The PDK used here is IHP SG13G2 with a modified .lib file: the timing, capacitance and power values were changed, while the .lef, .gds and wire RC files are unchanged. All results below are for the modified .lib, and differ from what the original PDK gives.

**src/rtl/sd_sector_arbiter.sv**
```systemverilog
`default_nettype none
// ============================================================================
// sd_sector_arbiter -- round-robin arbiter granting loader/glue sector
// requests onto the single hps_io SD port. Optional ack watchdog: SD_ARB_TIMEOUT_EN
// Rev 1.0
// ============================================================================
module sd_sector_arbiter #(
   parameter int TIMEOUT_CYCLES = 10_000_000
) (
   input  logic       clk_100m,
   input  logic       reset,
   input  logic [1:0] req,
   input  logic [1:0] req_wr,
   input  logic [8:0] req_lba0,
   input  logic [8:0] req_lba1,
   output logic [1:0] done,
   output logic [1:0] err,
   output logic       busy,
   output logic       owner,
   output logic [8:0] sd_lba,
   output logic       sd_rd,
   output logic       sd_wr,
   input  logic       sd_ack
);

   typedef enum logic [2:0] {
      S_IDLE     = 3'd0,
      S_ISSUE    = 3'd1,
      S_WAIT_ACK = 3'd2,
      S_XFER     = 3'd3,
      S_DONE     = 3'd4
   } state_t;

   state_t     r_state;
   state_t     w_state_nxt;
   logic       r_owner;
   logic       r_dir_wr;
   logic       r_last;
   logic       r_rd;
   logic       r_wr;
   logic [8:0] r_lba;
   logic [1:0] r_done;
   logic       w_gnt;
   logic       w_timeout;
   logic       w_strobe_nxt;
   logic [1:0] w_owner_oh;

   if ((TIMEOUT_CYCLES < 2) || (TIMEOUT_CYCLES > 16777216)) begin : g_bad_timeout
      $error("sd_sector_arbiter: TIMEOUT_CYCLES must lie in 2..2^24");
   end

   // Under contention the requester not served last wins.
   assign w_gnt      = (req == 2'b11) ? ~r_last : req[1];
   assign w_owner_oh = r_owner ? 2'b10 : 2'b01;

   always_ff @(posedge clk_100m) begin
      if (reset) begin
         r_state <= S_IDLE;
      end else begin
         r_state <= w_state_nxt;
      end
   end

   always_comb begin
      w_state_nxt = r_state;
      case (r_state)
         S_IDLE: begin
            if (|req) w_state_nxt = S_ISSUE;
         end
         S_ISSUE: begin
            w_state_nxt = S_WAIT_ACK;
         end
         S_WAIT_ACK: begin
            if (w_timeout)   w_state_nxt = S_DONE;
            else if (sd_ack) w_state_nxt = S_XFER;
         end
         S_XFER: begin
            if (w_timeout || !sd_ack) w_state_nxt = S_DONE;
         end
         S_DONE: begin
            w_state_nxt = S_IDLE;
         end
         default: begin
            w_state_nxt = S_IDLE;
         end
      endcase
   end

   // Strobes are registered, so they follow the state one edge later.
   assign w_strobe_nxt = (w_state_nxt == S_WAIT_ACK);

   always_ff @(posedge clk_100m) begin
      if (reset) begin
         r_owner  <= 1'b0;
         r_dir_wr <= 1'b0;
         r_lba    <= 9'd0;
         r_last   <= 1'b1;
         r_rd     <= 1'b0;
         r_wr     <= 1'b0;
         r_done   <= 2'b00;
      end else begin
         if ((r_state == S_IDLE) && (|req)) begin
            r_owner  <= w_gnt;
            r_dir_wr <= req_wr[w_gnt];
            r_lba    <= w_gnt ? req_lba1 : req_lba0;
         end
         if (r_state == S_DONE) r_last <= r_owner;
         r_rd   <= w_strobe_nxt & ~r_dir_wr;
         r_wr   <= w_strobe_nxt &  r_dir_wr;
         r_done <= (w_state_nxt == S_DONE) ? w_owner_oh : 2'b00;
      end
   end

`ifdef SD_ARB_TIMEOUT_EN
   localparam logic [23:0] c_wd_limit = 24'(TIMEOUT_CYCLES - 1);

   logic [23:0] r_wd;
   logic [1:0]  r_err;

   always_ff @(posedge clk_100m) begin
      if (reset) begin
         r_wd  <= 24'd0;
         r_err <= 2'b00;
      end else begin
         if (r_state == S_ISSUE) begin
            r_wd <= 24'd0;
         end else if ((r_state == S_WAIT_ACK) || (r_state == S_XFER)) begin
            r_wd <= r_wd + 24'd1;
         end
         r_err <= ((w_state_nxt == S_DONE) && w_timeout) ? w_owner_oh : 2'b00;
      end
   end

   assign w_timeout = ((r_state == S_WAIT_ACK) || (r_state == S_XFER)) && (r_wd == c_wd_limit);
   assign err       = r_err;
`else
   assign w_timeout = 1'b0;
   assign err       = 2'b00;
`endif

   assign busy   = (r_state != S_IDLE);
   assign owner  = r_owner;
   assign sd_lba = busy ? r_lba : 9'd0;
   assign sd_rd  = r_rd;
   assign sd_wr  = r_wr;
   assign done   = r_done;

endmodule
`default_nettype wire
```
**config.mk**
```make
export PLATFORM = ihp-sg13g2
export DESIGN_NAME = sd_sector_arbiter
export DESIGN_NICKNAME = d
export VERILOG_FILES = /design/src/rtl/sd_sector_arbiter.sv
export SDC_FILE = /design/constraint.sdc
export NUM_CORES = 1
export LEC_CHECK = 0
export ABC_AREA = 1
export BUFFER_PORTS_ARGS = -buffer_cell sg13g2_buf_2
export CAP_MARGIN = 20
export CORE_AREA = 18 18 81 84
export CTS_BUF_LIST = sg13g2_buf_4
export DETAILED_ROUTE_END_ITERATION = 12
export DIE_AREA = 0 0 99 102
export LIB_FILES = /design/modified/sg13g2_stdcell_typ_1p20V_25C.lib
export PLACE_DENSITY = 0.77
export SLEW_MARGIN = 20
export SYNTH_ARGS = -nofsm -noshare
export SYNTH_HDL_FRONTEND = slang
export SYNTH_SLANG_ARGS = --single-unit
```
**constraint.sdc**
```tcl
create_clock -name clk_100m -period 1.3 [get_ports clk_100m]
set_input_delay 0.26 -clock clk_100m [delete_from_list [all_inputs] [get_ports clk_100m]]
set_output_delay 0.26 -clock clk_100m [all_outputs]
set_load 0.03 [all_outputs]
```
**ihp-sg13g2_excerpts/config.mk**
```make
# From ihp-sg13g2/config.mk (excerpt)
# The design's config.mk overrides what is set with ?=.
export DONT_USE_CELLS += \
sg13g2_lgcp_1 \
sg13g2_sighold \
sg13g2_slgcp_1 \
sg13g2_dfrbp_2
export IO_PLACER_V ?= Metal2
export IO_PLACER_H ?= Metal3
export MIN_ROUTING_LAYER    ?= Metal2
export MAX_ROUTING_LAYER    ?= Metal5
```
**ihp-sg13g2_excerpts/tech.lef**
```lef
# From ihp-sg13g2/lef/sg13g2_tech.lef (excerpt)
LAYER Metal1
  TYPE ROUTING ;
  DIRECTION HORIZONTAL ;
  PITCH 0.42 ;
  WIDTH 0.16 ;
END Metal1
LAYER Metal2
  TYPE ROUTING ;
  DIRECTION VERTICAL ;
  PITCH 0.48 ;
  WIDTH 0.20 ;
END Metal2
LAYER Metal3
  TYPE ROUTING ;
  DIRECTION HORIZONTAL ;
  PITCH 0.42 ;
  WIDTH 0.20 ;
END Metal3
LAYER Metal4
  TYPE ROUTING ;
  DIRECTION VERTICAL ;
  PITCH 0.48 ;
  WIDTH 0.20 ;
END Metal4
LAYER Metal5
  TYPE ROUTING ;
  DIRECTION HORIZONTAL ;
  PITCH 0.42 ;
  WIDTH 0.20 ;
END Metal5
# From ihp-sg13g2/lef/sg13g2_stdcell.lef (excerpt)
SITE CoreSite
  CLASS CORE ;
  SIZE 0.48 BY 3.78 ;
END CoreSite
```
**ihp-sg13g2_excerpts/setRC.tcl**
```tcl
# From ihp-sg13g2/setRC.tcl (excerpt)
# kohm/um and pF/um, for estimates until the routed wires are extracted.
set_layer_rc -layer Metal2 -resistance 2.53519E-03 -capacitance 1.69121E-04
set_layer_rc -layer Metal3 -resistance 1.54329E-03 -capacitance 1.82832E-04
set_layer_rc -layer Metal4 -resistance 6.31424E-04 -capacitance 1.66454E-04
set_layer_rc -layer Metal5 -resistance 6.84051E-04 -capacitance 8.57431E-05
set_wire_rc -signal -resistance 2.07259E-03 -capacitance 1.73072E-04
set_wire_rc -clock -resistance 2.48603E-03 -capacitance 1.44812E-04
```
**ihp-sg13g2_excerpts/modified/cells.lib**
```liberty
/* modified .lib: these are not the original PDK's values */
/* An excerpt, not the whole library; the values are the modified ones that the flow read. Cells:
   for some kinds of gate, the type with the most instances after synthesis (run 1). It also covers
   part of the worst setup path after layout (run 1). Delay tables are given for some arcs of that
   path, cut to the rows and columns near its slews and loads. The other tables are samples, cut to
   their first index points. Other cells, attributes and tables are omitted. */
/* /design/modified/sg13g2_stdcell_typ_1p20V_25C.lib (modified) */
library (sg13g2_stdcell_typ_1p20V_25C) {
  delay_model : table_lookup;
  capacitive_load_unit (1,pf);
  leakage_power_unit : "1pW";
  time_unit : "1ns";
  voltage_unit : "1V";
  nom_voltage : 1.2;
  power_lut_template (POWER_7x7ds1) {
    variable_1 : input_transition_time;
    variable_2 : total_output_net_capacitance;
  }
  lu_table_template (TIMING_DELAY_7x7ds1) {
    variable_1 : input_net_transition;
    variable_2 : total_output_net_capacitance;
  }
  power_lut_template (passive_POWER_7x1ds1) {
    variable_1 : input_transition_time;
  }
  cell (sg13g2_a21oi_2) {
    area : 14.5152;
    cell_leakage_power : 155.683;
    pin (Y) {
      direction : "output";
      function : "!((A1*A2)+B1)";
      timing () {
        related_pin : "A1";
        timing_sense : negative_unate;
        timing_type : combinational;
        cell_rise (TIMING_DELAY_7x7ds1) {
          index_1 ("0.0186, 0.0966");
          index_2 ("0.001, 0.0468, 0.078");
          values ( \
            "0.0495195, 0.207083, 0.312042", \
            "0.0780656, 0.244636, 0.350129" \
          );
        }
      }
      internal_power () {
        related_pin : "B1";
        rise_power (POWER_7x7ds1) {
          index_1 ("0.0186, 0.0966, 0.174");
          index_2 ("0.001, 0.0468, 0.078");
          values ( \
            "0.00612737, 0.007537, 0.00742211", \
            "0.00610843, 0.00692729, 0.00685427", \
            "0.00675531, 0.00658952, 0.00679271" \
          );
        }
      }
    }
    pin (A1) {
      direction : "input";
      capacitance : 0.00453417;
    }
    pin (A2) {
      direction : "input";
      capacitance : 0.00474262;
    }
    pin (B1) {
      direction : "input";
      capacitance : 0.00439929;
    }
  }
  cell (sg13g2_buf_1) {
    area : 7.2576;
    cell_leakage_power : 81.6346;
    pin (X) {
      direction : "output";
      function : "A";
    }
    pin (A) {
      direction : "input";
      capacitance : 0.00167491;
    }
  }
  cell (sg13g2_buf_8) {
    area : 23.5872;
    pin (X) {
      direction : "output";
      function : "A";
      timing () {
        related_pin : "A";
        timing_sense : positive_unate;
        timing_type : combinational;
        cell_fall (TIMING_DELAY_7x7ds1) {
          index_1 ("0.0186, 0.0966");
          index_2 ("0.001, 0.1872");
          values ( \
            "0.0970828, 0.198019", \
            "0.154305, 0.257105" \
          );
        }
      }
    }
    pin (A) {
      direction : "input";
      capacitance : 0.00633868;
    }
  }
  cell (sg13g2_dfrbpq_1) {
    area : 48.9888;
    cell_leakage_power : 352.256;
    pin (Q) {
      direction : "output";
      function : "IQ";
    }
    pin (CLK) {
      direction : "input";
      capacitance : 0.00276968;
      internal_power () {
        rise_power (passive_POWER_7x1ds1) {
          index_1 ("0.0186, 0.0966, 0.174");
          values ( \
            "0.0106049, 0.0102341, 0.0102594" \
          );
        }
      }
    }
    pin (D) {
      direction : "input";
      capacitance : 0.00141962;
    }
    pin (RESET_B) {
      direction : "input";
      capacitance : 0.00508666;
    }
    ff (IQ,IQN) {
      clear : "RESET_B'";
      clocked_on : "CLK";
      next_state : "D";
    }
  }
  cell (sg13g2_dfrbpq_2) {
    area : 50.8032;
    pin (Q) {
      direction : "output";
      function : "IQ";
      timing () {
        related_pin : "CLK";
        timing_sense : non_unate;
        timing_type : rising_edge;
        cell_fall (TIMING_DELAY_7x7ds1) {
          index_1 ("0.0186, 0.0966, 0.174");
          index_2 ("0.001, 0.0468, 0.078");
          values ( \
            "0.148448, 0.20396, 0.235163", \
            "0.181892, 0.23734, 0.268576", \
            "0.204422, 0.259866, 0.291106" \
          );
        }
      }
    }
    pin (CLK) {
      direction : "input";
      capacitance : 0.00277906;
    }
    pin (D) {
      direction : "input";
      capacitance : 0.00142328;
    }
    pin (RESET_B) {
      direction : "input";
      capacitance : 0.00513072;
    }
    ff (IQ,IQN) {
      clear : "RESET_B'";
      clocked_on : "CLK";
      next_state : "D";
    }
  }
  cell (sg13g2_inv_1) {
    area : 5.4432;
    cell_leakage_power : 53.5527;
    pin (Y) {
      direction : "output";
      function : "!(A)";
    }
    pin (A) {
      direction : "input";
      capacitance : 0.0029248;
    }
  }
  cell (sg13g2_inv_4) {
    area : 10.8864;
    pin (Y) {
      direction : "output";
      function : "!(A)";
      timing () {
        related_pin : "A";
        timing_sense : negative_unate;
        timing_type : combinational;
        cell_fall (TIMING_DELAY_7x7ds1) {
          index_1 ("0.0186, 0.0966");
          index_2 ("0.001, 0.0936");
          values ( \
            "0.023909, 0.106008", \
            "0.047011, 0.172985" \
          );
        }
      }
    }
    pin (A) {
      direction : "input";
      capacitance : 0.0114455;
    }
  }
  cell (sg13g2_nand2_1) {
    area : 7.2576;
    cell_leakage_power : 55.247;
    pin (Y) {
      direction : "output";
      function : "!(A*B)";
      internal_power () {
        related_pin : "B";
        rise_power (POWER_7x7ds1) {
          index_1 ("0.0186, 0.0966, 0.174");
          index_2 ("0.001, 0.0234");
          values ( \
            "0.00199488, 0.00214576", \
            "0.00183887, 0.00200654", \
            "0.00195784, 0.00194348" \
          );
        }
      }
    }
    pin (A) {
      direction : "input";
      capacitance : 0.00285707;
    }
    pin (B) {
      direction : "input";
      capacitance : 0.00294834;
    }
  }
  cell (sg13g2_nand2_2) {
    area : 10.8864;
    pin (Y) {
      direction : "output";
      function : "!(A*B)";
      timing () {
        related_pin : "A";
        timing_sense : negative_unate;
        timing_type : combinational;
        cell_fall (TIMING_DELAY_7x7ds1) {
          index_1 ("0.0186, 0.0966, 0.174");
          index_2 ("0.001, 0.0468, 0.078");
          values ( \
            "0.0249831, 0.115638, 0.175486", \
            "0.0437978, 0.152897, 0.213472", \
            "0.0544135, 0.185259, 0.24955" \
          );
        }
      }
    }
    pin (A) {
      direction : "input";
      capacitance : 0.0055357;
    }
    pin (B) {
      direction : "input";
      capacitance : 0.005656;
    }
  }
  cell (sg13g2_nor2_1) {
    area : 7.2576;
    cell_leakage_power : 115.264;
    pin (Y) {
      direction : "output";
      function : "!(A+B)";
    }
    pin (A) {
      direction : "input";
      capacitance : 0.00270621;
    }
    pin (B) {
      direction : "input";
      capacitance : 0.00259796;
    }
  }
  cell (sg13g2_nor2_2) {
    area : 10.8864;
    pin (Y) {
      direction : "output";
      function : "!(A+B)";
      timing () {
        related_pin : "A";
        timing_sense : negative_unate;
        timing_type : combinational;
        cell_rise (TIMING_DELAY_7x7ds1) {
          index_1 ("0.0186, 0.0966");
          index_2 ("0.001, 0.0234, 0.039");
          values ( \
            "0.0626374, 0.168863, 0.24098", \
            "0.0997377, 0.217668, 0.291051" \
          );
        }
      }
    }
    pin (A) {
      direction : "input";
      capacitance : 0.00516495;
    }
    pin (B) {
      direction : "input";
      capacitance : 0.00498784;
    }
  }
  cell (sg13g2_o21ai_1) {
    area : 9.072;
    cell_leakage_power : 173.497;
    pin (Y) {
      direction : "output";
      function : "!((A1+A2)*B1)";
      timing () {
        related_pin : "A1";
        timing_sense : negative_unate;
        timing_type : combinational;
        cell_rise (TIMING_DELAY_7x7ds1) {
          index_1 ("0.0186, 0.0966");
          index_2 ("0.001, 0.0234");
          values ( \
            "0.0935781, 0.313078", \
            "0.133488, 0.358445" \
          );
        }
      }
    }
    pin (A1) {
      direction : "input";
      capacitance : 0.00249495;
    }
    pin (A2) {
      direction : "input";
      capacitance : 0.00247204;
    }
    pin (B1) {
      direction : "input";
      capacitance : 0.00237513;
    }
  }
  cell (sg13g2_or2_1) {
    area : 9.072;
    cell_leakage_power : 101.108;
    pin (X) {
      direction : "output";
      function : "(A+B)";
      timing () {
        related_pin : "A";
        timing_sense : positive_unate;
        timing_type : combinational;
        cell_rise (TIMING_DELAY_7x7ds1) {
          index_1 ("0.0186, 0.0966, 0.174");
          index_2 ("0.001, 0.0234");
          values ( \
            "0.047348, 0.102766", \
            "0.0785655, 0.134424", \
            "0.0986975, 0.155286" \
          );
        }
      }
    }
    pin (A) {
      direction : "input";
      capacitance : 0.0025675;
    }
    pin (B) {
      direction : "input";
      capacitance : 0.002389;
    }
  }
  cell (sg13g2_tiehi) {
    area : 7.2576;
    cell_leakage_power : 65.034;
    pin (L_HI) {
      direction : "output";
      function : "1";
    }
  }
}
```
The following results are with the modified .lib, not the original.
# ---- Use of the excerpt's cells after synthesis (run 1)
# cell count total_area_um2
set synth_cell_usage {}
lappend synth_cell_usage {nand2_1 49 355.6}
lappend synth_cell_usage {dfrbpq_1 19 930.8}
lappend synth_cell_usage {inv_1 15 81.6}
lappend synth_cell_usage {a21oi_2 8 116.1}
lappend synth_cell_usage {nand2_2 8 87.1}
lappend synth_cell_usage {buf_1 3 21.8}
lappend synth_cell_usage {nor2_1 3 21.8}
lappend synth_cell_usage {or2_1 2 18.1}
lappend synth_cell_usage {buf_8 1 23.6}
lappend synth_cell_usage {inv_4 1 10.9}
lappend synth_cell_usage {nor2_2 1 10.9}
lappend synth_cell_usage {o21ai_1 1 9.1}
lappend synth_cell_usage {tiehi 1 7.3}
lappend synth_cell_usage {{types not in the excerpt (9)} 28 255.8}
lappend synth_cell_usage {{all cells} 140 1950.5}

# ---- Cell delays on the worst setup path of the routed design (run 1)
# Loads are pin plus wire capacitance. Wire resistance can move a delay away from a plain table lookup.
dict set report layout_path_start {
  path_kind {flip-flop to output port}
  launch_clk_at_ns 0.2851
}
# cell pins edge_in_out input_wire_delay_ns input_slew_ns fanout load_cap_pF arc_delay_ns
set layout_arcs {}
lappend layout_arcs {dfrbpq_2 CLK->Q rise->fall 0.0000 0.0586 2 0.0123 0.1792}
lappend layout_arcs {nor2_2 A->Y fall->rise 0.0003 0.0287 2 0.0103 0.1120}
lappend layout_arcs {nand2_2 A->Y rise->fall 0.0000 0.0931 4 0.0274 0.1049}
lappend layout_arcs {buf_8 A->X fall->fall 0.0008 0.0908 5 0.0296 0.1657}
lappend layout_arcs {nand2_2 A->Y fall->rise 0.0005 0.0436 1 0.0151 0.0442}
lappend layout_arcs {inv_4 A->Y rise->fall 0.0002 0.0428 1 0.0104 0.0408}
lappend layout_arcs {buf_8 A->X fall->fall 0.0002 0.0263 1 0.0340 0.1204}
dict set report layout_path_end {
  arrival_time_ns 1.0547
  required_ns 1.0400
  setup_slack_ns -0.0147
}

The following results are with the modified .lib, not the original.
==> results.json, run 1 <==
{
  "die_w_um": 99,
  "vias": 1078,
  "power.share.combinational": 0.251,
  "htree_levels": 2,
  "max_freq_ghz": 0.761,
  "use_metal2": 0.177,
  "crit_chain": "nor2_2 > nand2_2 > buf_8 > nand2_2 > inv_4 > buf_8",
  "drive_gt1_frac": 0.411,
  "yosysSeqAreaShare": 0.477,
  "clock_sinks": 19,
  "syn2layout_area_growth_pct": 47.1,
  "gr-total-overflow": 0,
  "power_density_mw_per_mm2": 539,
  "mostFrequentLayoutCells": "nand2_1 (40), buf_2 (32), tiehi (19)",
  "grt_pass1_vias": 1085,
  "cts_hold_buf": 0,
  "startpoint_type": "flip-flop",
  "worstSkewPairLatency_ps": 290,
  "drt-initial-drc-count": 55,
  "leakagePower_nw": 89.4,
  "crit_type": "flip-flop to output port",
  "skew_ps": 8.52,
  "die-area_mm2": 0.0101,
  "crit_path_start": "r_state[0]$_SDFF_PP0_",
  "dpl.cell_count": 204,
  "fin_crit_ps": 1310,
  "p_int_w": 0.00123,
  "min_period_over_period": 1.01,
  "cp_slowest_stage_delay_ps": 180,
  "initial_core_util": 0.486,
  "die_h_um": 102,
  "io_buffers": 39,
  "final_cells": 219,
  "min-delay-start": "sd_ack",
  "diodes": 0,
  "syn_area_mm2": 0.00195,
  "drcViolationCount": 0,
  "grt_pass1_wl_um": 6960,
  "grt_busiest_layer": "Metal2",
  "utilization": 0.715,
  "synth-seq-cells": 19,
  "tritoncts": "built",
  "grt_max_degree": 9,
  "grtUsagemetal4": 0,
  "clockRootBuffer": "buf_4",
  "synth_compound_area_frac": 0.0781,
  "cts-buffers-inserted": 5,
  "worst_pin_slew_ps": 291,
  "synth_comb_area_leader": "simple AND/OR/NAND/NOR gates",
  "synth_area_leaders": "dfrbpq_1 (48%), nand2_1 (18%), nand3_1 (7.4%)",
  "p_clk_frac": 0.214,
  "synthMuxAreaShare": 0,
  "setup_viol": 7,
  "fillers": 192,
  "setup_ws_ps": -14.7,
  "synthCells": 140,
  "cts_max_path_buffers": 2,
  "cp.required_ps": 1040,
  "violations": "negative setup slack",
  "yosys.area_share.simple": 0.353,
  "vdd_drop_max_uv": 4750,
  "hp-class": "input pin to flip-flop",
  "timing.max_cap.violations": 0,
  "cp.arrival_ps": 1050,
  "grtUsageTotal": 0.0650,
  "syn_area_per_cell_um2": 13.9,
  "viasPerCell": 4.92,
  "crit_path_top_delay_cell": "dfrbpq_2",
  "routed_wl_um": 4370,
  "max_slew_margin": 0.884,
  "synth-xor-area-share": 0,
  "core_area_mm2": 0.00401,
  "layout_commonest_cell": "nand2_1",
  "synth_cell_types": 22,
  "p_switching_w": 0.000317,
  "rsz0062_at_grt": "true",
  "clk_pin_slew_ps": 60,
  "post-dp-hpwl_um": 3360,
  "yosysWarningCount": 1,
  "gp_congestion": 0.569,
  "power.share.sequential": 0.535,
  "io_pins": 42,
  "n_tap_cell": 0,
  "wire_per_inst_um": 19.9,
  "crit_buf_inv": 3,
  "grtUsagemetal3": 0.0914,
  "power_w": 0.00155,
  "critPathTopFamily": "buffers and inverters",
  "antenna_found_initial": 0,
  "yosys.area.top_type": "dfrbpq_1",
  "ant_nets": 0,
  "final_nets": 245,
  "synth_top_cell_area_share": 0.477,
  "reg2reg_from": "r_state[0]$_SDFF_PP0_",
  "finalHoldViolations": 0,
  "num_rows": 17,
  "dr.pass1.iters": 4,
  "crit_path_end_kind": "output port",
  "drv_fanout": 0,
  "p_sw_frac": 0.205,
  "finalSetupTns_ps": -49.6,
  "outcome": "finished with violations",
  "drv_slew": 0,
  "path_max_fanout": 5
}
cells in the mapped netlist:
library cell   n
nand3_1       16
nor3_1         1
nand2_2        8
or2_1          2
o21ai_1        1
inv_2          1
nor2_2         1
buf_1          3
a21oi_2        8
nand3b_1       1
buf_2          2
tielo          1
nand2b_1       2
nand2_1       49
tiehi          1
nand4_1        1
buf_8          1
nor2_1         3
inv_1         15
a21oi_1        3
dfrbpq_1      19
inv_4          1
metal layers:
metal / routed length, µm / vias up / share of wire
Metal2: 2500 / 472 / 0.57
Metal1: - / 584 / -
Metal5: 0 / - / 0
Metal3: 1760 / 22 / 0.40
Metal4: 104 / 0 / 0.024
final timing paths:
path	to	slack (ps)	depth (start not counted)
max	sd_lba[4]	-10	6
min reg2reg	r_lba[6]$_SDFFE_PP0P_	300	2
min	r_state[0]$_SDFF_PP0_	220	3
max reg2reg	sd_wr$_SDFF_PP0_	120	7
worst min-delay path, delay by kind of cell:
family	cells	cell delay, ps
buffers and inverters	1	90
AO/OA/AOI/OAI	1	60
AND/OR/NAND/NOR	1	60
area by class of cell:
class / instances / area [µm²] / area share
multi-input combinational: 96 / 875 / 0.305
tie: 21 / 152 / 0.0531
inverter: 17 / 131 / 0.0455
sequential: 19 / 936 / 0.326
clock inverter: 1 / 5.44 / 0.00190
clock buffer: 5 / 72.6 / 0.0253
timing repair buffer: 60 / 697 / 0.243
registers in the layout, summed over array words and instances, names as in the netlist:
| signal | cells |
|---|---|
| r_dir_wr | 1 |
| sd_wr | 1 |
| sd_rd | 1 |
| done | 2 |
| r_last | 1 |
| r_state | 3 |
| r_lba | 9 |
| owner | 1 |
power by group through the flow:
| stage | clock network [W] | registers (W) | logic, W |
|---|---|---|---|
| CTS | 0.000342 | 0.000826 | 0.000350 |
| detailed placement | 0 | 0.000838 | 0.000258 |
| finish | 0.000331 | 0.000827 | 0.000388 |
| global placement | 0 | 0.000836 | 0.000253 |
| floorplan | 0 | 0.000837 | 0.000166 |
| global route | 0.000371 | 0.000828 | 0.000417 |
what timing repair did:
action / in CTS / in global routing
setup endpoints to repair: 10 / 24
gates resized for setup: 43 / 9
pin swaps: 2 / 3
setup buffers: 6 / 4
endpoints found under the hold margin: 0 / 0
stage by stage:
step	setup WS, ps	area [µm²]	hold WS (ps)
floorplan	260	2090	255
global placement	108	2470	271
detailed placement	58.2	2470	277
CTS	-16.1	2810	206
global route	-114	2870	204
finish	-14.7	2870	218
logic make-up after synthesis:
family | after synthesis
buffers and inverters | 23
other | 2
AO/OA/AOI/OAI | 12
flip-flops | 19
AND/OR/NAND/NOR | 84
Power figures use the tool's default switching activity.
==> run 2, diff against run 1 <==
--- a/config.mk
+++ b/config.mk
@@ -8,12 +8,12 @@
 export ABC_AREA = 1
 export BUFFER_PORTS_ARGS = -buffer_cell sg13g2_buf_2
 export CAP_MARGIN = 20
-export CORE_AREA = 18 18 81 84
+export CORE_AREA = 18 18 134 91
 export CTS_BUF_LIST = sg13g2_buf_4
 export DETAILED_ROUTE_END_ITERATION = 12
-export DIE_AREA = 0 0 99 102
+export DIE_AREA = 0 0 152 109
 export LIB_FILES = /design/modified/sg13g2_stdcell_typ_1p20V_25C.lib
-export PLACE_DENSITY = 0.77
+export PLACE_DENSITY = 0.41
 export SLEW_MARGIN = 20
 export SYNTH_ARGS = -nofsm -noshare
 export SYNTH_HDL_FRONTEND = slang
The following results are with the modified .lib, not the original.
==> run 2 against run 1 <==
The flow now finishes without violations. Flip-flop and latch count stayed put. Die area up 64%. Sequential share of layout area increased by 0.63 points. Core utilization is 38 points lower. Clock skew shrank 2.3 ps. Fmax increased by 1.7%. Register-to-register slack got worse by 60 ps. Non-clock buffer count is 6 lower. Worst hold slack lost 1.2 ps. Clock-buffer cell count stayed put. Combinational power decreased by 7.5%. Critical endpoint is now sd_lba[2]. Largest power group unchanged. Highest routed layer is now Metal5.
==> results.json, run 2 (synthesis gave the netlist of run 1 again) <==
{
  "initial_core_util": 0.235,
  "drv_slew": 0,
  "tritoncts": "built",
  "dpl.cell_count": 203,
  "layout_commonest_cell": "nand2_1",
  "num_rows": 19,
  "max_freq_ghz": 0.773,
  "skew_ps": 6.22,
  "crit_type": "flip-flop to output port",
  "diodes": 0,
  "ant_nets": 0,
  "viasPerCell": 4.76,
  "die_w_um": 152,
  "gr-total-overflow": 0,
  "crit_chain": "nor2_2 > nand2_2 > buf_8 > nand2_1 > inv_2 > buf_8",
  "crit_path_top_delay_cell": "dfrbpq_2",
  "vdd_drop_max_uv": 7360,
  "n_tap_cell": 0,
  "timing.max_cap.violations": 0,
  "grt_max_degree": 9,
  "power_density_mw_per_mm2": 539,
  "critPathTopFamily": "buffers and inverters",
  "wire_per_inst_um": 20.6,
  "cp_slowest_stage_delay_ps": 180,
  "place_area_mm2": 0.00246,
  "core_area_mm2": 0.00831,
  "leakagePower_nw": 382,
  "io_buffers": 39,
  "cts-buffers-inserted": 5,
  "post-dp-hpwl_um": 3660,
  "setup_viol": 0,
  "finalInstanceArea_mm2": 0.00281,
  "worstSkewPairLatency_ps": 300,
  "gp_congestion": 0.497,
  "antenna_found_initial": 0,
  "holdWs_ps": 217,
  "largest_register": "r_lba",
  "cp.arrival_ps": 1030,
  "drive_gt1_frac": 0.408,
  "cp.required_ps": 1040,
  "drcViolationCount": 0,
  "worst_pin_slew_ps": 278,
  "setup_ws_ps": 6.87,
  "mostFrequentLayoutCells": "nand2_1 (40), buf_2 (31), tiehi (19)",
  "cts_hold_buf": 0,
  "die-area_mm2": 0.0166,
  "dpl_worst_slack_ps": 100,
  "max_slew_margin": 0.889,
  "crit_path_end_kind": "output port",
  "final_cells": 213,
  "grt_pass1_wl_um": 6820,
  "rsz0062_at_grt": "true",
  "utilization": 0.339,
  "largest_reg_flops": 9,
  "io_pins": 42,
  "drv_fanout": 0,
  "die_h_um": 109,
  "htree_levels": 2,
  "startpoint_type": "flip-flop",
  "vias": 1013,
  "cts_max_path_buffers": 2,
  "syn2layout_area_growth_pct": 44.3,
  "outcome": "finished, final reports clean",
  "clockRootBuffer": "buf_4",
  "finalHoldViolations": 0,
  "path_max_fanout": 7,
  "dr.pass1.iters": 4,
  "drt-initial-drc-count": 32,
  "clock_sinks": 19,
  "routed_wl_um": 4390,
  "grt_pass1_vias": 1070,
  "crit_buf_inv": 3,
  "fillers": 578,
  "clk_pin_slew_ps": 60,
  "hp-class": "input pin to flip-flop",
  "grtUsageTotal": 0.0368,
  "fin_crit_ps": 1290,
  "min_period_over_period": 0.995,
  "final_nets": 239,
  "crit_top_cell": "buf_8"
}
==> run 2: cell types whose count changed in the layout (fill, tap and decap cells not counted) <==
| cell | delta |
|---|---|
| buf_1 | -3 |
| buf_16 | +1 |
| buf_2 | -1 |
| buf_4 | -1 |
| buf_8 | -2 |
| inv_2 | +2 |
| inv_4 | -2 |
==> run 2: layout make-up <==
| class | instances | area [µm²] | area share |
|---|---|---|---|
| clock buffer | 5 | 72.6 | 0.0258 |
| clock inverter | 1 | 5.44 | 0.00193 |
| inverter | 17 | 123 | 0.0438 |
| multi-input combinational | 96 | 875 | 0.311 |
| sequential | 19 | 936 | 0.333 |
| tie | 21 | 152 | 0.0542 |
| timing repair buffer | 54 | 650 | 0.231 |
==> run 2: path summary, 6_finish.rpt <==
| path | end | start | depth (start not counted) | slack (ps) |
|---|---|---|---|---|
| max | sd_lba[2] | r_state[0]$_SDFF_PP0_ | 6 | 7 |
| min | r_state[0]$_SDFF_PP0_ | sd_ack | 3 | 220 |
| max reg2reg | r_lba[4]$_SDFFE_PP0P_ | r_state[0]$_SDFF_PP0_ | 7 | 60 |
| min reg2reg | r_lba[2]$_SDFFE_PP0P_ | r_lba[2]$_SDFFE_PP0P_ | 2 | 290 |
==> run 2: power by group <==
group	total, W	switching, W	internal, W
registers	0.000825	0.0000192	0.000806
clock network	0.000333	0.000127	0.000206
logic	0.000359	0.000166	0.000193
total	0.00152	0.000312	0.00121
==> run 2: routing by layer <==
metal / track usage / vias to the layer above / routed length (µm)
Metal5: 0 / - / 15
Metal4: 0 / 6 / 31
Metal3: 0.0566 / 19 / 1750
Metal2: 0.0958 / 411 / 2590
Metal1: - / 577 / -
==> run 2: metrics by stage <==
stage	TNS [ps]	total power, W
4_1_cts	-54.7	0.00152
5_1_grt	-796	0.00159
3_5_place_dp	0	0.00110
3_3_place_gp	0	0.00110
6_report	0	0.00152
2_1_floorplan	0	0.00100
==> run 2: what timing repair did <==
item	4_1_cts	5_1_grt
pin swaps	2	3
setup buffers	3	1
gates resized for setup	40	8
endpoints found under the setup margin	10	19
==> run 2: worst register-to-register path, stage by stage (launching register included) <==
cell,delay [ps]
dfrbpq_2,180
nor2_2,120
buf_1,200
nand3_1,180
buf_1,170
buf_1,180
nand2_2,50
a21oi_2,60
==> run 3, diff against run 2 <==
==> constraint.sdc (replaced) <==
create_clock -name clk_100m -period 1.3 [get_ports clk_100m]
set_input_delay 0.26 -clock clk_100m [delete_from_list [all_inputs] [get_ports clk_100m]]
set_output_delay 0.26 -clock clk_100m [all_outputs]
set_load 0.05 [all_outputs]
The following results are with the modified .lib, not the original.
==> run 3 against run 2 <==
The run now ends with negative setup slack unresolved. Worst setup slack worse by 52 ps. Routed wire length shrank 2.7%. Register-to-register slack gained 70 ps. Core utilization stayed put. Sequential share of layout area shrank 0.064 points. Flip-flop and latch count unchanged. Highest routed layer is now Metal4.
==> results.json, run 3 (synthesis gave the netlist of run 1 again) <==
{
  "outcome": "finished with violations",
  "violations": "negative setup slack",
  "diodes": 0,
  "clk_pin_slew_ps": 60,
  "worstSkewPairLatency_ps": 290,
  "crit_path_end_kind": "output port",
  "wire_per_inst_um": 19.6,
  "tritoncts": "built",
  "largest_reg_flops": 9,
  "max_slew_margin": 0.885,
  "num_rows": 19,
  "htree_levels": 2,
  "cts_hold_buf": 0,
  "max_freq_ghz": 0.743,
  "drv_slew": 0,
  "setup_viol": 8,
  "grt_pass1_wl_um": 6700,
  "crit_top_cell": "nand2_2",
  "critPathTopFamily": "buffers and inverters",
  "leakagePower_nw": 383,
  "crit_path_top_delay_cell": "dfrbpq_2",
  "hp-class": "input pin to flip-flop",
  "initial_core_util": 0.235,
  "drive_gt1_frac": 0.390,
  "die_h_um": 109,
  "cts-buffers-inserted": 5,
  "ant_nets": 0,
  "clockRootBuffer": "buf_4",
  "dr.pass1.iters": 4,
  "drt-initial-drc-count": 35,
  "gr-total-overflow": 0,
  "holdWs_ps": 217,
  "min_period_over_period": 1.03,
  "worst_pin_slew_ps": 288,
  "clock_sinks": 19,
  "setup_ws_ps": -45.4,
  "drv_fanout": 0,
  "io_pins": 42,
  "fillers": 573,
  "crit_buf_inv": 3,
  "die-area_mm2": 0.0166,
  "path_max_fanout": 8,
  "io_buffers": 39,
  "vdd_drop_max_uv": 3670,
  "mostFrequentLayoutCells": "nand2_1 (42), buf_2 (32), tiehi (19)",
  "vias": 1011,
  "startpoint_type": "flip-flop",
  "die_w_um": 152,
  "syn2layout_area_growth_pct": 44.3,
  "finalHoldViolations": 0,
  "gp_congestion": 0.494,
  "cp.arrival_ps": 1090,
  "routed_wl_um": 4270,
  "grt_pass1_vias": 1072,
  "viasPerCell": 4.64,
  "cts_max_path_buffers": 2,
  "antenna_found_initial": 0,
  "grtUsageTotal": 0.0363,
  "n_tap_cell": 0,
  "drcViolationCount": 0,
  "skew_ps": 5.51,
  "crit_chain": "nor2_2 > nand2_2 > buf_2 > nand2_2 > inv_2 > buf_8",
  "largest_register": "r_lba",
  "power_density_mw_per_mm2": 548,
  "layout_commonest_cell": "nand2_1",
  "post-dp-hpwl_um": 3600,
  "final_nets": 244,
  "grt_max_degree": 9,
  "utilization": 0.339,
  "timing.max_cap.violations": 0,
  "cp_slowest_stage_delay_ps": 180,
  "crit_type": "flip-flop to output port",
  "core_area_mm2": 0.00831,
  "cp.required_ps": 1040,
  "rsz0062_at_grt": "true",
  "fin_crit_ps": 1350
}
-- run 3: cell count changes in the layout (fill, tap and decap cells not counted), sizes merged --
| cell | previous run | this run |
|---|---|---|
| buf | 59 | 64 |
-- run 3: repair_timing --
item,CTS,global route
setup buffers,4,4
endpoints found under the hold margin,0,0
gates resized for setup,26,15
endpoints found under the setup margin,10,18
pin swaps,2,2
-- run 3: area by class of cell --
| cell class | instances | area, µm² | share of cell area |
|---|---|---|---|
| inverter | 17 | 116 | 0.0413 |
| clock inverter | 1 | 5.44 | 0.00193 |
| tie | 21 | 152 | 0.0542 |
| timing repair buffer | 59 | 666 | 0.237 |
| sequential | 19 | 934 | 0.332 |
| clock buffer | 5 | 72.6 | 0.0258 |
| multi-input combinational | 96 | 867 | 0.308 |
-- run 3: tightest hold or removal path: stages --
cell and delay (ps):
buf_2 100, nand3_1 60, a21oi_2 70
-- run 3: power breakdown --
group	internal, W	switching [W]	total [W]
registers	0.000806	0.0000180	0.000824
clock network	0.000206	0.000125	0.000332
logic	0.000198	0.000189	0.000387
-- run 3: path summary, 6_finish.rpt --
check                                            from                     to  slack [ps]  depth (start not counted)
worst max register to register  r_state[0]$_SDFF_PP0_  r_lba[7]$_SDFFE_PP0P_         130                          7
worst max-delay path            r_state[0]$_SDFF_PP0_              sd_lba[1]         -50                          6
worst min-delay path                           sd_ack  r_state[0]$_SDFF_PP0_         220                          3
worst min register to register  r_lba[5]$_SDFFE_PP0P_  r_lba[5]$_SDFFE_PP0P_         290                          2
-- run 3: metal layers --
layer   track usage  vias to the layer above  routed length (µm)
Metal1            -                      584                   -
Metal4            0                        0                  18
Metal3       0.0554                        4                1720
Metal2       0.0950                      423                2530
Metal5            0                        -                   0
-- run 3: stage by stage --
stage / total power, W / setup slack (ps) / cell area [µm²] / std cells / TNS (ps)
2_1_floorplan: 0.00103 / 102 / 2090 / 159 / 0
3_3_place_gp: 0.00113 / 26.0 / 2470 / 204 / 0
3_5_place_dp: 0.00113 / 35.8 / 2470 / 204 / 0
4_1_cts: 0.00153 / -85.2 / 2720 / 214 / -357
5_1_grt: 0.00161 / -150 / 2810 / 218 / -1190
6_report: 0.00154 / -45.4 / 2810 / 218 / -307
